File: src/rtl/uvma_cvmcu_io_pad_drvr.sv
// uvma_cvmcu_io_pad_drvr
// Board-side pad driver for the cvmcu_io interface. It accepts queued pad
// commands into a small FIFO and applies them one at a time through an
// IDLE/APPLY/HOLD sequencer. The sequencer drives the per-pad io_in lines back
// into the MCU and flags contention when the MCU enables a pad this block is
// driving.
// Optional feature: define CVMCU_IO_PAD_DRVR_LOOPBACK_EN to make undriven pads
// with an active output enable present io_out_i one registered cycle late.
module uvma_cvmcu_io_pad_drvr #(
    parameter int   NUM_PADS   = 48,
    parameter int   PAD_IDX_W  = 6,
    parameter int   HOLD_W     = 8,
    parameter int   FIFO_DEPTH = 4,
    parameter logic IDLE_VALUE = 1'b1
) (
    input  logic                 clk,
    input  logic                 reset,
    input  logic                 cmd_valid_i,
    output logic                 cmd_ready_o,
    input  logic [PAD_IDX_W-1:0] cmd_pad_i,
    input  logic                 cmd_value_i,
    input  logic [HOLD_W-1:0]    cmd_hold_i,
    input  logic                 cmd_release_i,
    input  logic [NUM_PADS-1:0]  io_out_i,
    input  logic [NUM_PADS-1:0]  io_oe_i,
    output logic [NUM_PADS-1:0]  io_in_o,
    output logic                 busy_o,
    output logic                 contention_o,
    output logic [PAD_IDX_W-1:0] contention_pad_o,
    output logic                 bad_idx_o
);

    localparam int PTR_W = $clog2(FIFO_DEPTH);
    localparam int CNT_W = PTR_W + 1;

    typedef enum logic [1:0] {
        ST_IDLE  = 2'd0,
        ST_APPLY = 2'd1,
        ST_HOLD  = 2'd2
    } state_e;

    typedef struct packed {
        logic [PAD_IDX_W-1:0] pad;
        logic                 value;
        logic [HOLD_W-1:0]    hold;
        logic                 rel;
    } cmd_t;

    cmd_t                 fifo_q [FIFO_DEPTH];
    cmd_t                 fifo_d [FIFO_DEPTH];
    logic [PTR_W-1:0]     wr_ptr_q, wr_ptr_d;
    logic [PTR_W-1:0]     rd_ptr_q, rd_ptr_d;
    logic [CNT_W-1:0]     count_q, count_d;
    logic                 ready_q, ready_d;
    state_e               state_q, state_d;
    cmd_t                 cmd_q, cmd_d;
    logic [HOLD_W-1:0]    hold_cnt_q, hold_cnt_d;
    logic                 busy_q, busy_d;
    logic [NUM_PADS-1:0]  io_in_q, io_in_d;
    logic [NUM_PADS-1:0]  driven_q, driven_d;
    logic                 bad_idx_q, bad_idx_d;
    logic                 c_any_q, c_any_d;
    logic                 contention_q, contention_d;
    logic [PAD_IDX_W-1:0] contention_pad_q, contention_pad_d;

    logic                 push_s;
    logic                 pop_s;
    logic [NUM_PADS-1:0]  c_s;
    logic [PAD_IDX_W-1:0] c_low_s;

    // Command FIFO: push on handshake, pop when the sequencer is idle; ready comes from registered count.
    always_comb begin
        push_s   = cmd_valid_i && ready_q;
        pop_s    = (state_q == ST_IDLE) && (count_q != {CNT_W{1'b0}});
        fifo_d   = fifo_q;
        wr_ptr_d = wr_ptr_q;
        rd_ptr_d = rd_ptr_q;
        if (push_s) begin
            fifo_d[wr_ptr_q].pad   = cmd_pad_i;
            fifo_d[wr_ptr_q].value = cmd_value_i;
            fifo_d[wr_ptr_q].hold  = cmd_hold_i;
            fifo_d[wr_ptr_q].rel   = cmd_release_i;
            wr_ptr_d               = wr_ptr_q + PTR_W'(1'b1);
        end else begin
            wr_ptr_d = wr_ptr_q;
        end
        if (pop_s) begin
            rd_ptr_d = rd_ptr_q + PTR_W'(1'b1);
        end else begin
            rd_ptr_d = rd_ptr_q;
        end
        case ({push_s, pop_s})
            2'b10:   count_d = count_q + CNT_W'(1'b1);
            2'b01:   count_d = count_q - CNT_W'(1'b1);
            default: count_d = count_q;
        endcase
        ready_d = (count_d != CNT_W'(FIFO_DEPTH));
    end

    // Sequencer next state: pop/latch in IDLE, load the hold counter in APPLY, count down in HOLD.
    always_comb begin
        state_d    = state_q;
        cmd_d      = cmd_q;
        hold_cnt_d = hold_cnt_q;
        case (state_q)
            ST_IDLE: begin
                if (pop_s) begin
                    state_d = ST_APPLY;
                    cmd_d   = fifo_q[rd_ptr_q];
                end else begin
                    state_d = ST_IDLE;
                end
            end
            ST_APPLY: begin
                state_d = ST_HOLD;
                // A hold of zero behaves like a hold of one.
                if (cmd_q.hold == {HOLD_W{1'b0}}) begin
                    hold_cnt_d = {HOLD_W{1'b0}};
                end else begin
                    hold_cnt_d = cmd_q.hold - HOLD_W'(1'b1);
                end
            end
            ST_HOLD: begin
                if (hold_cnt_q == {HOLD_W{1'b0}}) begin
                    state_d = ST_IDLE;
                end else begin
                    hold_cnt_d = hold_cnt_q - HOLD_W'(1'b1);
                end
            end
            default: begin
                state_d = ST_IDLE;
            end
        endcase
        busy_d = (count_d != {CNT_W{1'b0}}) || (state_d != ST_IDLE);
    end

    // Pad image: optional loopback on undriven pads, then the APPLY-edge update for the latched command.
    always_comb begin
        io_in_d   = io_in_q;
        driven_d  = driven_q;
        bad_idx_d = bad_idx_q;
`ifdef CVMCU_IO_PAD_DRVR_LOOPBACK_EN
        for (int i = 0; i < NUM_PADS; i++) begin
            if (!driven_q[i]) begin
                io_in_d[i] = io_oe_i[i] ? io_out_i[i] : IDLE_VALUE;
            end else begin
                io_in_d[i] = io_in_q[i];
            end
        end
`endif
        if (state_q == ST_APPLY) begin
            if (32'(cmd_q.pad) >= NUM_PADS) begin
                // Out-of-range target: keep normal timing but touch no pad.
                bad_idx_d = 1'b1;
            end else begin
                for (int i = 0; i < NUM_PADS; i++) begin
                    if (cmd_q.pad == PAD_IDX_W'(i)) begin
                        io_in_d[i]  = cmd_q.rel ? IDLE_VALUE : cmd_q.value;
                        driven_d[i] = !cmd_q.rel;
                    end else begin
                        driven_d[i] = driven_d[i];
                    end
                end
            end
        end else begin
            bad_idx_d = bad_idx_q;
        end
    end

    // Contention detect: pulse on the rising edge of any(driven & oe), capturing the lowest index.
    always_comb begin
        c_s     = driven_q & io_oe_i;
        c_any_d = |c_s;
        c_low_s = {PAD_IDX_W{1'b0}};
        for (int i = NUM_PADS - 1; i >= 0; i--) begin
            if (c_s[i]) begin
                c_low_s = PAD_IDX_W'(i);
            end else begin
                c_low_s = c_low_s;
            end
        end
        contention_d = c_any_d && !c_any_q;
        if (contention_d) begin
            contention_pad_d = c_low_s;
        end else begin
            contention_pad_d = contention_pad_q;
        end
    end

    // State register with synchronous reset; reset discards queued and in-flight commands.
    always_ff @(posedge clk) begin
        if (reset) begin
            fifo_q           <= '{default: {$bits(cmd_t){1'b0}}};
            wr_ptr_q         <= {PTR_W{1'b0}};
            rd_ptr_q         <= {PTR_W{1'b0}};
            count_q          <= {CNT_W{1'b0}};
            ready_q          <= 1'b1;
            state_q          <= ST_IDLE;
            cmd_q            <= {$bits(cmd_t){1'b0}};
            hold_cnt_q       <= {HOLD_W{1'b0}};
            busy_q           <= 1'b0;
            io_in_q          <= {NUM_PADS{IDLE_VALUE}};
            driven_q         <= {NUM_PADS{1'b0}};
            bad_idx_q        <= 1'b0;
            c_any_q          <= 1'b0;
            contention_q     <= 1'b0;
            contention_pad_q <= {PAD_IDX_W{1'b0}};
        end else begin
            fifo_q           <= fifo_d;
            wr_ptr_q         <= wr_ptr_d;
            rd_ptr_q         <= rd_ptr_d;
            count_q          <= count_d;
            ready_q          <= ready_d;
            state_q          <= state_d;
            cmd_q            <= cmd_d;
            hold_cnt_q       <= hold_cnt_d;
            busy_q           <= busy_d;
            io_in_q          <= io_in_d;
            driven_q         <= driven_d;
            bad_idx_q        <= bad_idx_d;
            c_any_q          <= c_any_d;
            contention_q     <= contention_d;
            contention_pad_q <= contention_pad_d;
        end
    end

`ifndef CVMCU_IO_PAD_DRVR_LOOPBACK_EN
    logic unused_io_out_s;
    assign unused_io_out_s = ^io_out_i;
`endif

    assign cmd_ready_o      = ready_q;
    assign busy_o           = busy_q;
    assign io_in_o          = io_in_q;
    assign contention_o     = contention_q;
    assign contention_pad_o = contention_pad_q;
    assign bad_idx_o        = bad_idx_q;

endmodule

File: config.mk
export PLATFORM = ihp-sg13g2
export DESIGN_NAME = uvma_cvmcu_io_pad_drvr
export DESIGN_NICKNAME = d
export VERILOG_FILES = /design/src/rtl/uvma_cvmcu_io_pad_drvr.sv
export SDC_FILE = /design/constraint.sdc
export NUM_CORES = 1
export LEC_CHECK = 0
export BUFFER_PORTS_ARGS = -buffer_cell sg13g2_buf_2
export CAP_MARGIN = 20
export CORE_MARGIN = 20
export CORE_UTILIZATION = 35
export CTS_CLUSTER_DIAMETER = 30
export DETAILED_ROUTE_END_ITERATION = 6
export GPL_ROUTABILITY_DRIVEN = 1
export GPL_TIMING_DRIVEN = 0
export PLACE_DENSITY_LB_ADDON = 0.25
export SETUP_SLACK_MARGIN = 0.15
export SLEW_MARGIN = 15
export SYNTH_ARGS = -nofsm -noshare
export SYNTH_HDL_FRONTEND = slang
export SYNTH_SLANG_ARGS = --single-unit
File: constraint.sdc
create_clock -name clk -period 2.17 [get_ports clk]
set_input_delay 0.3255 -clock clk [delete_from_list [all_inputs] [get_ports clk]]
set_output_delay 0.3255 -clock clk [all_outputs]
set_load 0.03 [all_outputs]
==> metrics.yaml, run 1 <==
drv_fanout: 1
p_clk_share_pct: 54.7
start_util_pct: 35.79
synth_top_cell_by_area: "dfrbpq_1"
finalCritPeriodShare_pct: 78.94
post-dp-hpwl_um: 35820
antenna_cells: 0
synth_area_mm2: 0.01937
nWellTaps: 0
ys_warn_count: 1
crit_arrival_ps: 1990
slowest_stage: "mux2_1"
first_global_vias: 9613
synth-seq-cells: 204
hold_violations: 0
routabilityCongestion: 0.5106
coreArea_mm2: 0.05412
drt-total-wl_um: 46150
die_h_um: 275.2
crit_chain: "buf_8 -> nor2b_2 -> nand3_1 -> buf_4 -> buf_1 -> buf_4 -> buf_1 -> nor2_1 -> mux2_1 -> or2_1"
worst_setup_path_end_kind: "register"
dieArea_mm2: 0.07576
syn2layout_area_growth_pct: 40.31
crit_fanout: 8
htree_levels: 4
crit_family: "buffers and inverters"
slowest_delay_ps: 200
drv_cap: 0
status: "finished with violations"
start_kind: "register"
grt_usage_pct: 7.986
min_period_ps: 1713
path_class: "reg -> reg"
clock_sinks: 204
wl_per_cell_um: 27.55
grt_setup_unrepaired: "no"
hold_class: "in -> reg"
clk_latency_ps: 410
yosysSeqAreaShare_pct: 51.60
setup_violations: 0
drtAntennaViolNets: 0
yosysUniqueCellTypes: 41
drt_pass1_iterations: 4
yosysMostFrequentCell: "nand2_1"
synth_top_area_share_pct: 51.60
via_count: 9184
skew_ps: 24.33
cts-root-buf: "buf_8"
syn_area_per_cell_um2: 16.92
internal_power_mw: 12.87
via_per_inst: 5.483
io_buffers: 123
postCtsSetupBuffers: 0
pwr-share-seq_pct: 33.7
grt_start_max_net_pins: 17
post_cts_resized: 0
vdd.ir_drop.worst_v: 0.009531
slew_headroom_pct: 79.98
worst-path-buf-inv: 5
antenna_found_initial: 0
fmax_mhz: 583.8
switching_share_pct: 20.30
p_switching_mw: 3.280
combPwrFrac_pct: 11.6
io_pins: 173
synthFlopType: "dfrbpq_1"
cts_buffers: 87
synth_commonest_cells: "nand2_1 (236), dfrbpq_1 (204), a21oi_1 (151)"
cts_buffer_depth: 3
clk_pin_slew_ps: 20
yosys-top-cells-area: "dfrbpq_1 (52%), nand2_1 (8.8%), a21oi_1 (7.1%), mux2_1 (4.9%), nor2_1 (3.3%)"
syn_inst: 1145
p_leak_nw: 1882
tightest_slew_ps: 501.9
nNetsFinal: 1733
tritoncts: "built"
ctsHoldBuffers: 0
violations: "fanout limit"
num_rows: 61
remaining_drc_errors: 0
grt_pass1_wl_um: 69250
power_density_mw_per_mm2: 594.5
slew_violations: 0
required_ps: 2440
fin_total_pwr_mw: 16.16
dr.first_iter.drc_count: 489
die_x_um: 275.2
final_layout_size_suffix_gt1_share_pct: 19.52
finalSetupTns_ps: 0
fillers: 3113
gr-total-overflow: 0
## layer usage
layer / routed length, um / track usage (%)
Metal5: 1 / 0
Metal4: 1178 / 0.2648
Metal3: 20310 / 12.65
Metal2: 24660 / 19.79
## cells in the final DEF, fill, tap and decap left out, types with 2 or more instances in the layout
master / count
nand4_1: 6
a21oi_2: 2
and4_1: 7
and2_1: 17
nor4_2: 6
inv_1: 32
nand3_1: 15
dfrbpq_1: 204
buf_4: 16
a221oi_1: 6
nand2b_1: 46
nor3_1: 20
buf_16: 96
nand2_2: 15
a21o_1: 2
o21ai_1: 24
inv_2: 26
a22oi_1: 36
mux2_1: 52
buf_1: 105
buf_2: 138
and3_1: 2
nand3b_1: 3
xnor2_1: 9
mux4_1: 16
or2_1: 52
xor2_1: 2
nand2_1: 236
nor2b_1: 5
tiehi: 204
buf_8: 11
a21oi_1: 151
or3_1: 3
nor2_1: 88
nor3_2: 12
nor4_1: 4
## final timing paths
kind | start | to | slack, ps | depth (start not counted)
max | state_q[0]$_SDFF_PP0_ | io_in_o[47]$_SDFFE_PP1P_ | 460 | 10
min | reset | c_any_q$_SDFF_PP0_ | 120 | 2
max reg2reg | state_q[0]$_SDFF_PP0_ | io_in_o[47]$_SDFFE_PP1P_ | 460 | 10
min reg2reg | contention_pad_o[5]$_SDFFE_PP0P_ | contention_pad_o[5]$_SDFFE_PP0P_ | 290 | 2
## power by group through the flow
stage	clock, mW	combinational (mW)	sequential [mW]
CTS	8.88	1.89	5.44
global placement	0	1.77	5.46
detailed placement	0	1.87	5.47
floorplan	0	1.33	5.47
finish	8.84	1.88	5.44
global route	9.10	2.08	5.46
## cells by family (layout without fill, tap and decap cells)
| family | after synthesis | after routing | share of synthesized area (%) |
|---|---|---|---|
| XOR/XNOR | 11 | 11 | 0.8244 |
| other | 1 | 204 | 0.03747 |
| multiplexers | 68 | 68 | 8.019 |
| flip-flops | 204 | 204 | 51.60 |
| buffers and inverters | 97 | 424 | 4.590 |
| AO/OA/AOI/OAI | 221 | 221 | 10.94 |
| AND/OR/NAND/NOR | 543 | 543 | 23.98 |
## cell type report
cell class | instances | area, um^2 | area share (%)
Tie cell | 204 | 1481 | 5.448
Clock buffer | 103 | 4520 | 16.63
Sequential cell | 204 | 9994 | 36.77
Buffer | 82 | 803.8 | 2.958
Clock inverter | 43 | 277.6 | 1.021
Multi-Input combinational cell | 843 | 8479 | 31.20
Timing Repair Buffer | 181 | 1537 | 5.655
Inverter | 15 | 85.28 | 0.3138
## registers in the layout, indices dropped and copies added (netlist names)
signal and flops:
contention_pad_o 6, cmd_q 16, bad_idx_o 1, count_q 3, rd_ptr_q 2, c_any_q 1, contention_o 1, state_q 2
fifo_q 64, wr_ptr_q 2, hold_cnt_q 8, io_in_o 48, cmd_ready_o 1, busy_o 1, driven_q 48
## per-stage QoR
stage | setup slack (ps) | utilization, % | std cells | hold slack, ps | area [um^2]
3_5_place_dp | 447.3 | 41.35 | 1529 | 287.3 | 22380
2_1_floorplan | 924.4 | - | 1348 | 275.7 | 20840
5_1_grt | 342.6 | 50.21 | 1675 | 80.57 | 27180
3_3_place_gp | 546.2 | 40.57 | 1471 | 281.1 | 21960
6_report | 457.1 | 50.21 | 1675 | 116.6 | 27180
4_1_cts | 450.9 | 50.21 | 1675 | 104.2 | 27180
Note: power is estimated with default switching activity, not from simulation.
==> inputs of run 2 (changes only) <==
==> constraint.sdc (replaced) <==
create_clock -name clk -period 1.74 [get_ports clk]
set_input_delay 0.261 -clock clk [delete_from_list [all_inputs] [get_ports clk]]
set_output_delay 0.261 -clock clk [all_outputs]
set_load 0.03 [all_outputs]
==> metrics.yaml, run 2 (synthesized netlist as in run 1, its figures left out) <==
crit_arrival_ps: 1830
fmax_mhz: 649.0
final_cell_mix: "nand2_1 (234), dfrbpq_1 (204), tiehi (204), a21oi_1 (151), buf_2 (145)"
via_per_inst: 5.491
start_util_pct: 35.79
clk_latency_ps: 410
gr-total-overflow: 0
cts-root-buf: "buf_8"
syn2layout_area_growth_pct: 41.22
tritoncts: "built"
clk_pin_slew_ps: 20
required_ps: 2030
fin_hold_ws_ps: 51.73
cts_buffers: 87
tightest_slew_ps: 409.4
drt_pass1_iterations: 5
crit_path_start: "cmd_q[11]$_SDFFE_PP0P_"
die_h_um: 275.2
routabilityCongestion: 0.5106
utilization_pct: 50.54
slew_violations: 0
slew_headroom_pct: 83.67
final_layout_size_suffix_gt1_share_pct: 20.26
io_buffers: 123
wl_per_cell_um: 27.45
slowest_stage: "nand2_1"
clock_sinks: 204
drv_cap: 0
nNetsFinal: 1746
worst_setup_path_end_kind: "register"
post-dp-hpwl_um: 35820
worst-path-buf-inv: 3
hold_class: "in -> reg"
largest_reg_flops: 64
power_density_mw_per_mm2: 738.9
antenna_found_initial: 0
dp_slack_ps: 24.05
grt_setup_unrepaired: "yes"
min_period_ps: 1541
via_count: 9269
status: "finished with violations"
htree_levels: 4
dr.first_iter.drc_count: 495
final_common_cell: "nand2_1"
slowest_delay_ps: 230
drv_fanout: 1
coreArea_mm2: 0.05412
fin_total_pwr_mw: 20.21
drt-total-wl_um: 46340
num_rows: 61
crit_chain: "buf_4 -> buf_1 -> nand2b_1 -> buf_4 -> nor3_1 -> nand2_1 -> mux2_1 -> or2_1"
hold_violations: 0
path_class: "reg -> reg"
setup_violations: 0
finalCritPeriodShare_pct: 88.55
grt_start_max_net_pins: 17
vdd.ir_drop.worst_v: 0.01189
grt_pass1_wl_um: 69240
remaining_drc_errors: 0
cpMostUsedCell: "buf_4"
reg2reg_from: "cmd_q[11]$_SDFFE_PP0P_"
crit_family: "simple AND/OR/NAND/NOR gates"
first_global_vias: 9611
drtAntennaViolNets: 0
setup_slack_ps: 199.2
ctsHoldBuffers: 0
die_x_um: 275.2
worstHoldStart: "reset"
cts_buffer_depth: 3
skew_ps: 24.80
grt_usage_pct: 7.986
crit_fanout: 8
start_kind: "register"
nWellTaps: 0
top_register: "fifo_q"
p_leak_nw: 1875
dieArea_mm2: 0.07576
violations: "fanout limit"
finalSetupTns_ps: 0
antenna_cells: 0
io_pins: 173
==> run 2: power by group <==
group | switching (mW) | internal, mW | total, mW
registers | 0.131 | 6.65 | 6.78
logic | 1.32 | 1.07 | 2.39
clock network | 2.67 | 8.36 | 11.0
total | 4.12 | 16.1 | 20.2
==> run 2: per-stage QoR <==
step | cell area (um^2) | cells
floorplan | 20840 | 1348
global placement | 21960 | 1471
detailed placement | 22380 | 1529
CTS | 27190 | 1676
global route | 27350 | 1688
finish | 27350 | 1688
==> run 2: path summary, 6_finish.rpt <==
| check | cells past startpoint | slack [ps] | endpoint |
|---|---|---|---|
| worst max-delay path | 8 | 200 | io_in_o[2]$_SDFFE_PP1P_ |
| worst min-delay path | 2 | 50 | c_any_q$_SDFF_PP0_ |
| worst max register to register | 8 | 200 | io_in_o[2]$_SDFFE_PP1P_ |
| worst min register to register | 2 | 290 | fifo_q[60]$_SDFFE_PP0P_ |
==> run 2: layer usage <==
| metal | wire length, um | track usage [%] | vias up |
|---|---|---|---|
| Metal2 | 24840 | 19.80 | 4200 |
| Metal5 | 0 | 0 | - |
| Metal1 | - | - | 4909 |
| Metal3 | 20310 | 12.64 | 160 |
| Metal4 | 1187 | 0.2648 | 0 |
==> run 2: worst reg2reg max path: stages (launching register included) <==
cell and delay, ps:
dfrbpq_1 190, buf_4 110, buf_1 210, nand2b_1 100
buf_4 130, nor3_1 220, nand2_1 230, mux2_1 170
or2_1 100
==> run 2: what timing repair did <==
| item | CTS | global route |
|---|---|---|
| endpoints found under the hold margin | 0 | 0 |
| pin swaps | 1 | 7 |
| setup buffers | 1 | 12 |
| setup endpoints to repair | 12 | 46 |
| resized for setup | 4 | 13 |
==> run 2: final cells by class <==
| class | instances | area [um^2] |
|---|---|---|
| buffer | 82 | 803.8 |
| clock buffer | 103 | 4520 |
| clock inverter | 43 | 277.6 |
| fill | 3107 | 26770 |
| inverter | 15 | 85.28 |
| multi-input combinational | 843 | 8508 |
| sequential | 204 | 9994 |
| tie | 204 | 1481 |
| timing repair buffer | 194 | 1684 |
==> inputs of run 3 (changes only) <==
--- a/config.mk
+++ b/config.mk
@@ -7,7 +7,7 @@
 export LEC_CHECK = 0
 export BUFFER_PORTS_ARGS = -buffer_cell sg13g2_buf_2
 export CAP_MARGIN = 20
-export CORE_MARGIN = 20
+export CORE_ASPECT_RATIO = 2
 export CORE_UTILIZATION = 35
 export CTS_CLUSTER_DIAMETER = 30
 export DETAILED_ROUTE_END_ITERATION = 6
==> metrics.yaml, run 3 (synthesized netlist as in run 1, its figures left out) <==
status: "complete, no violations"
power_density_mw_per_mm2: 616.5
tightest_slew_ps: 366.8
drt-total-wl_um: 47940
nNetsFinal: 1703
first_global_vias: 9177
crit_end: "io_in_o[8]$_SDFFE_PP1P_"
r2r.worst_path.cells: 8
die_x_um: 201.3
regToRegSetupSlack_ps: 150
dr.first_iter.drc_count: 680
r2r_end: "io_in_o[8]$_SDFFE_PP1P_"
coreArea_mm2: 0.05462
gr-total-overflow: 0
antenna_found_initial: 0
final_cells: 1615
grt_start_max_net_pins: 9
post-dp-hpwl_um: 39560
finalCritPeriodShare_pct: 91.13
cts_buffer_depth: 3
slew_violations: 0
drv_fanout: 0
grt_setup_unrepaired: "yes"
clock_sinks: 204
largest_reg_flops: 64
syn2layout_area_growth_pct: 29.43
final_common_cell: "nand2_1"
routabilityCongestion: 0.5280
clk_pin_slew_ps: 20
grt_usage_pct: 8.590
final_layout_size_suffix_gt1_share_pct: 17.83
dp_slack_ps: -42.10
clk_latency_ps: 270
crit_path_start: "cmd_q[13]$_SDFFE_PP0P_"
fmax_mhz: 630.6
setup_violations: 0
via_per_inst: 5.822
dieArea_mm2: 0.07403
worstHoldStart: "cmd_pad_i[3]"
path_class: "reg -> reg"
crit_fanout: 8
skew_ps: 7.675
num_rows: 87
top_register: "fifo_q"
slew_headroom_pct: 85.37
start_kind: "register"
cts-root-buf: "buf_16"
reg2reg_from: "cmd_q[13]$_SDFFE_PP0P_"
wl_per_cell_um: 29.68
io_pins: 173
grt_pass1_wl_um: 70060
cts_buffers: 47
htree_levels: 3
start_util_pct: 35.46
drt_pass1_iterations: 4
via_count: 9402
drv_cap: 0
remaining_drc_errors: 0
worst_setup_path_end_kind: "register"
crit_arrival_ps: 1740
p_leak_nw: 1989
required_ps: 1890
place_inst: 1529
drtAntennaViolNets: 0
setup_slack_ps: 154.3
min_period_ps: 1586
vdd.ir_drop.worst_v: 0.01729
final_cell_mix: "nand2_1 (233), dfrbpq_1 (204), tiehi (204), buf_2 (150), a21oi_1 (150)"
utilization_pct: 45.90
antenna_cells: 0
die_h_um: 367.7
hold_class: "in -> reg"
nWellTaps: 0
hold_violations: 0
io_buffers: 123
tritoncts: "built"
run 3: cell types whose count changed in the layout (fill, tap and decap cells not counted), moves of 3 or more:
cell / before / now
buf_16: 96 / 51
inv_1: 32 / 23
buf_2: 145 / 150
buf_1: 108 / 100
inv_2: 26 / 12
buf_8: 13 / 7
inv_4: 0 / 3
run 3: critical path, cell delays in order (launching register included):
cell and delay [ps]:
dfrbpq_1 190, buf_4 100, buf_1 230, nand2b_1 110, buf_4 120, nor3_1 190
nand2_1 260, mux2_1 180, or2_1 100
run 3: through the flow:
stage | cell area (um^2) | hold WS [ps] | total power [mW] | setup TNS, ps
after floorplan | 20840 | 275.7 | 8.468 | 0
after global placement | 21960 | 285.0 | 9.072 | 0
after detailed placement | 22380 | 291.2 | 9.237 | -115.6
after CTS | 24960 | 151.2 | 15.47 | 0
after global routing | 25070 | 144.8 | 15.97 | 0
final | 25070 | 187.4 | 15.45 | 0
run 3: layer usage:
metal   share of wire, %  wire (um)  up-vias  GRT usage [%]
Metal1                 -          -     4807              -
Metal2                59      28290     4347          24.25
Metal3                35      16840      248          10.52
Metal4               5.9       2810        0         0.8357
Metal5                 0          0        -              0
run 3: final cells by class:
class / instances / area (um^2)
Multi-Input combinational cell: 843 / 8524
Timing Repair Buffer: 191 / 1660
Fill cell: 3275 / 29550
Buffer: 82 / 805.6
Inverter: 15 / 85.28
Tie cell: 204 / 1481
Clock inverter: 23 / 159.7
Sequential cell: 204 / 9994
Clock buffer: 53 / 2361
run 3: repair_timing:
action                     4_1_cts  5_1_grt
setup buffers                    4        6
hold endpoints to repair         0        0
setup endpoints to repair       39       57
hold buffers                     0        0
pin swaps                        5        5
gates resized for setup          7       16
run 3: worst min path at each step:
stage	slack (ps)	end	cells past startpoint
3_3_place_gp	290	fifo_q[26]$_SDFFE_PP0P_	2
5_1_grt	140	fifo_q[49]$_SDFFE_PP0P_	3
2_1_floorplan	280	cmd_q[9]$_SDFFE_PP0P_	2
3_5_place_dp	290	fifo_q[7]$_SDFFE_PP0P_	2
6_report	190	fifo_q[45]$_SDFFE_PP0P_	3
4_1_cts	150	fifo_q[33]$_SDFFE_PP0P_	3
run 3: power by group:
| group | switching (mW) | internal, mW |
|---|---|---|
| sequential | 0.131 | 6.65 |
| clock | 1.82 | 4.40 |
| combinational | 1.38 | 1.07 |
| total | 3.33 | 12.1 |
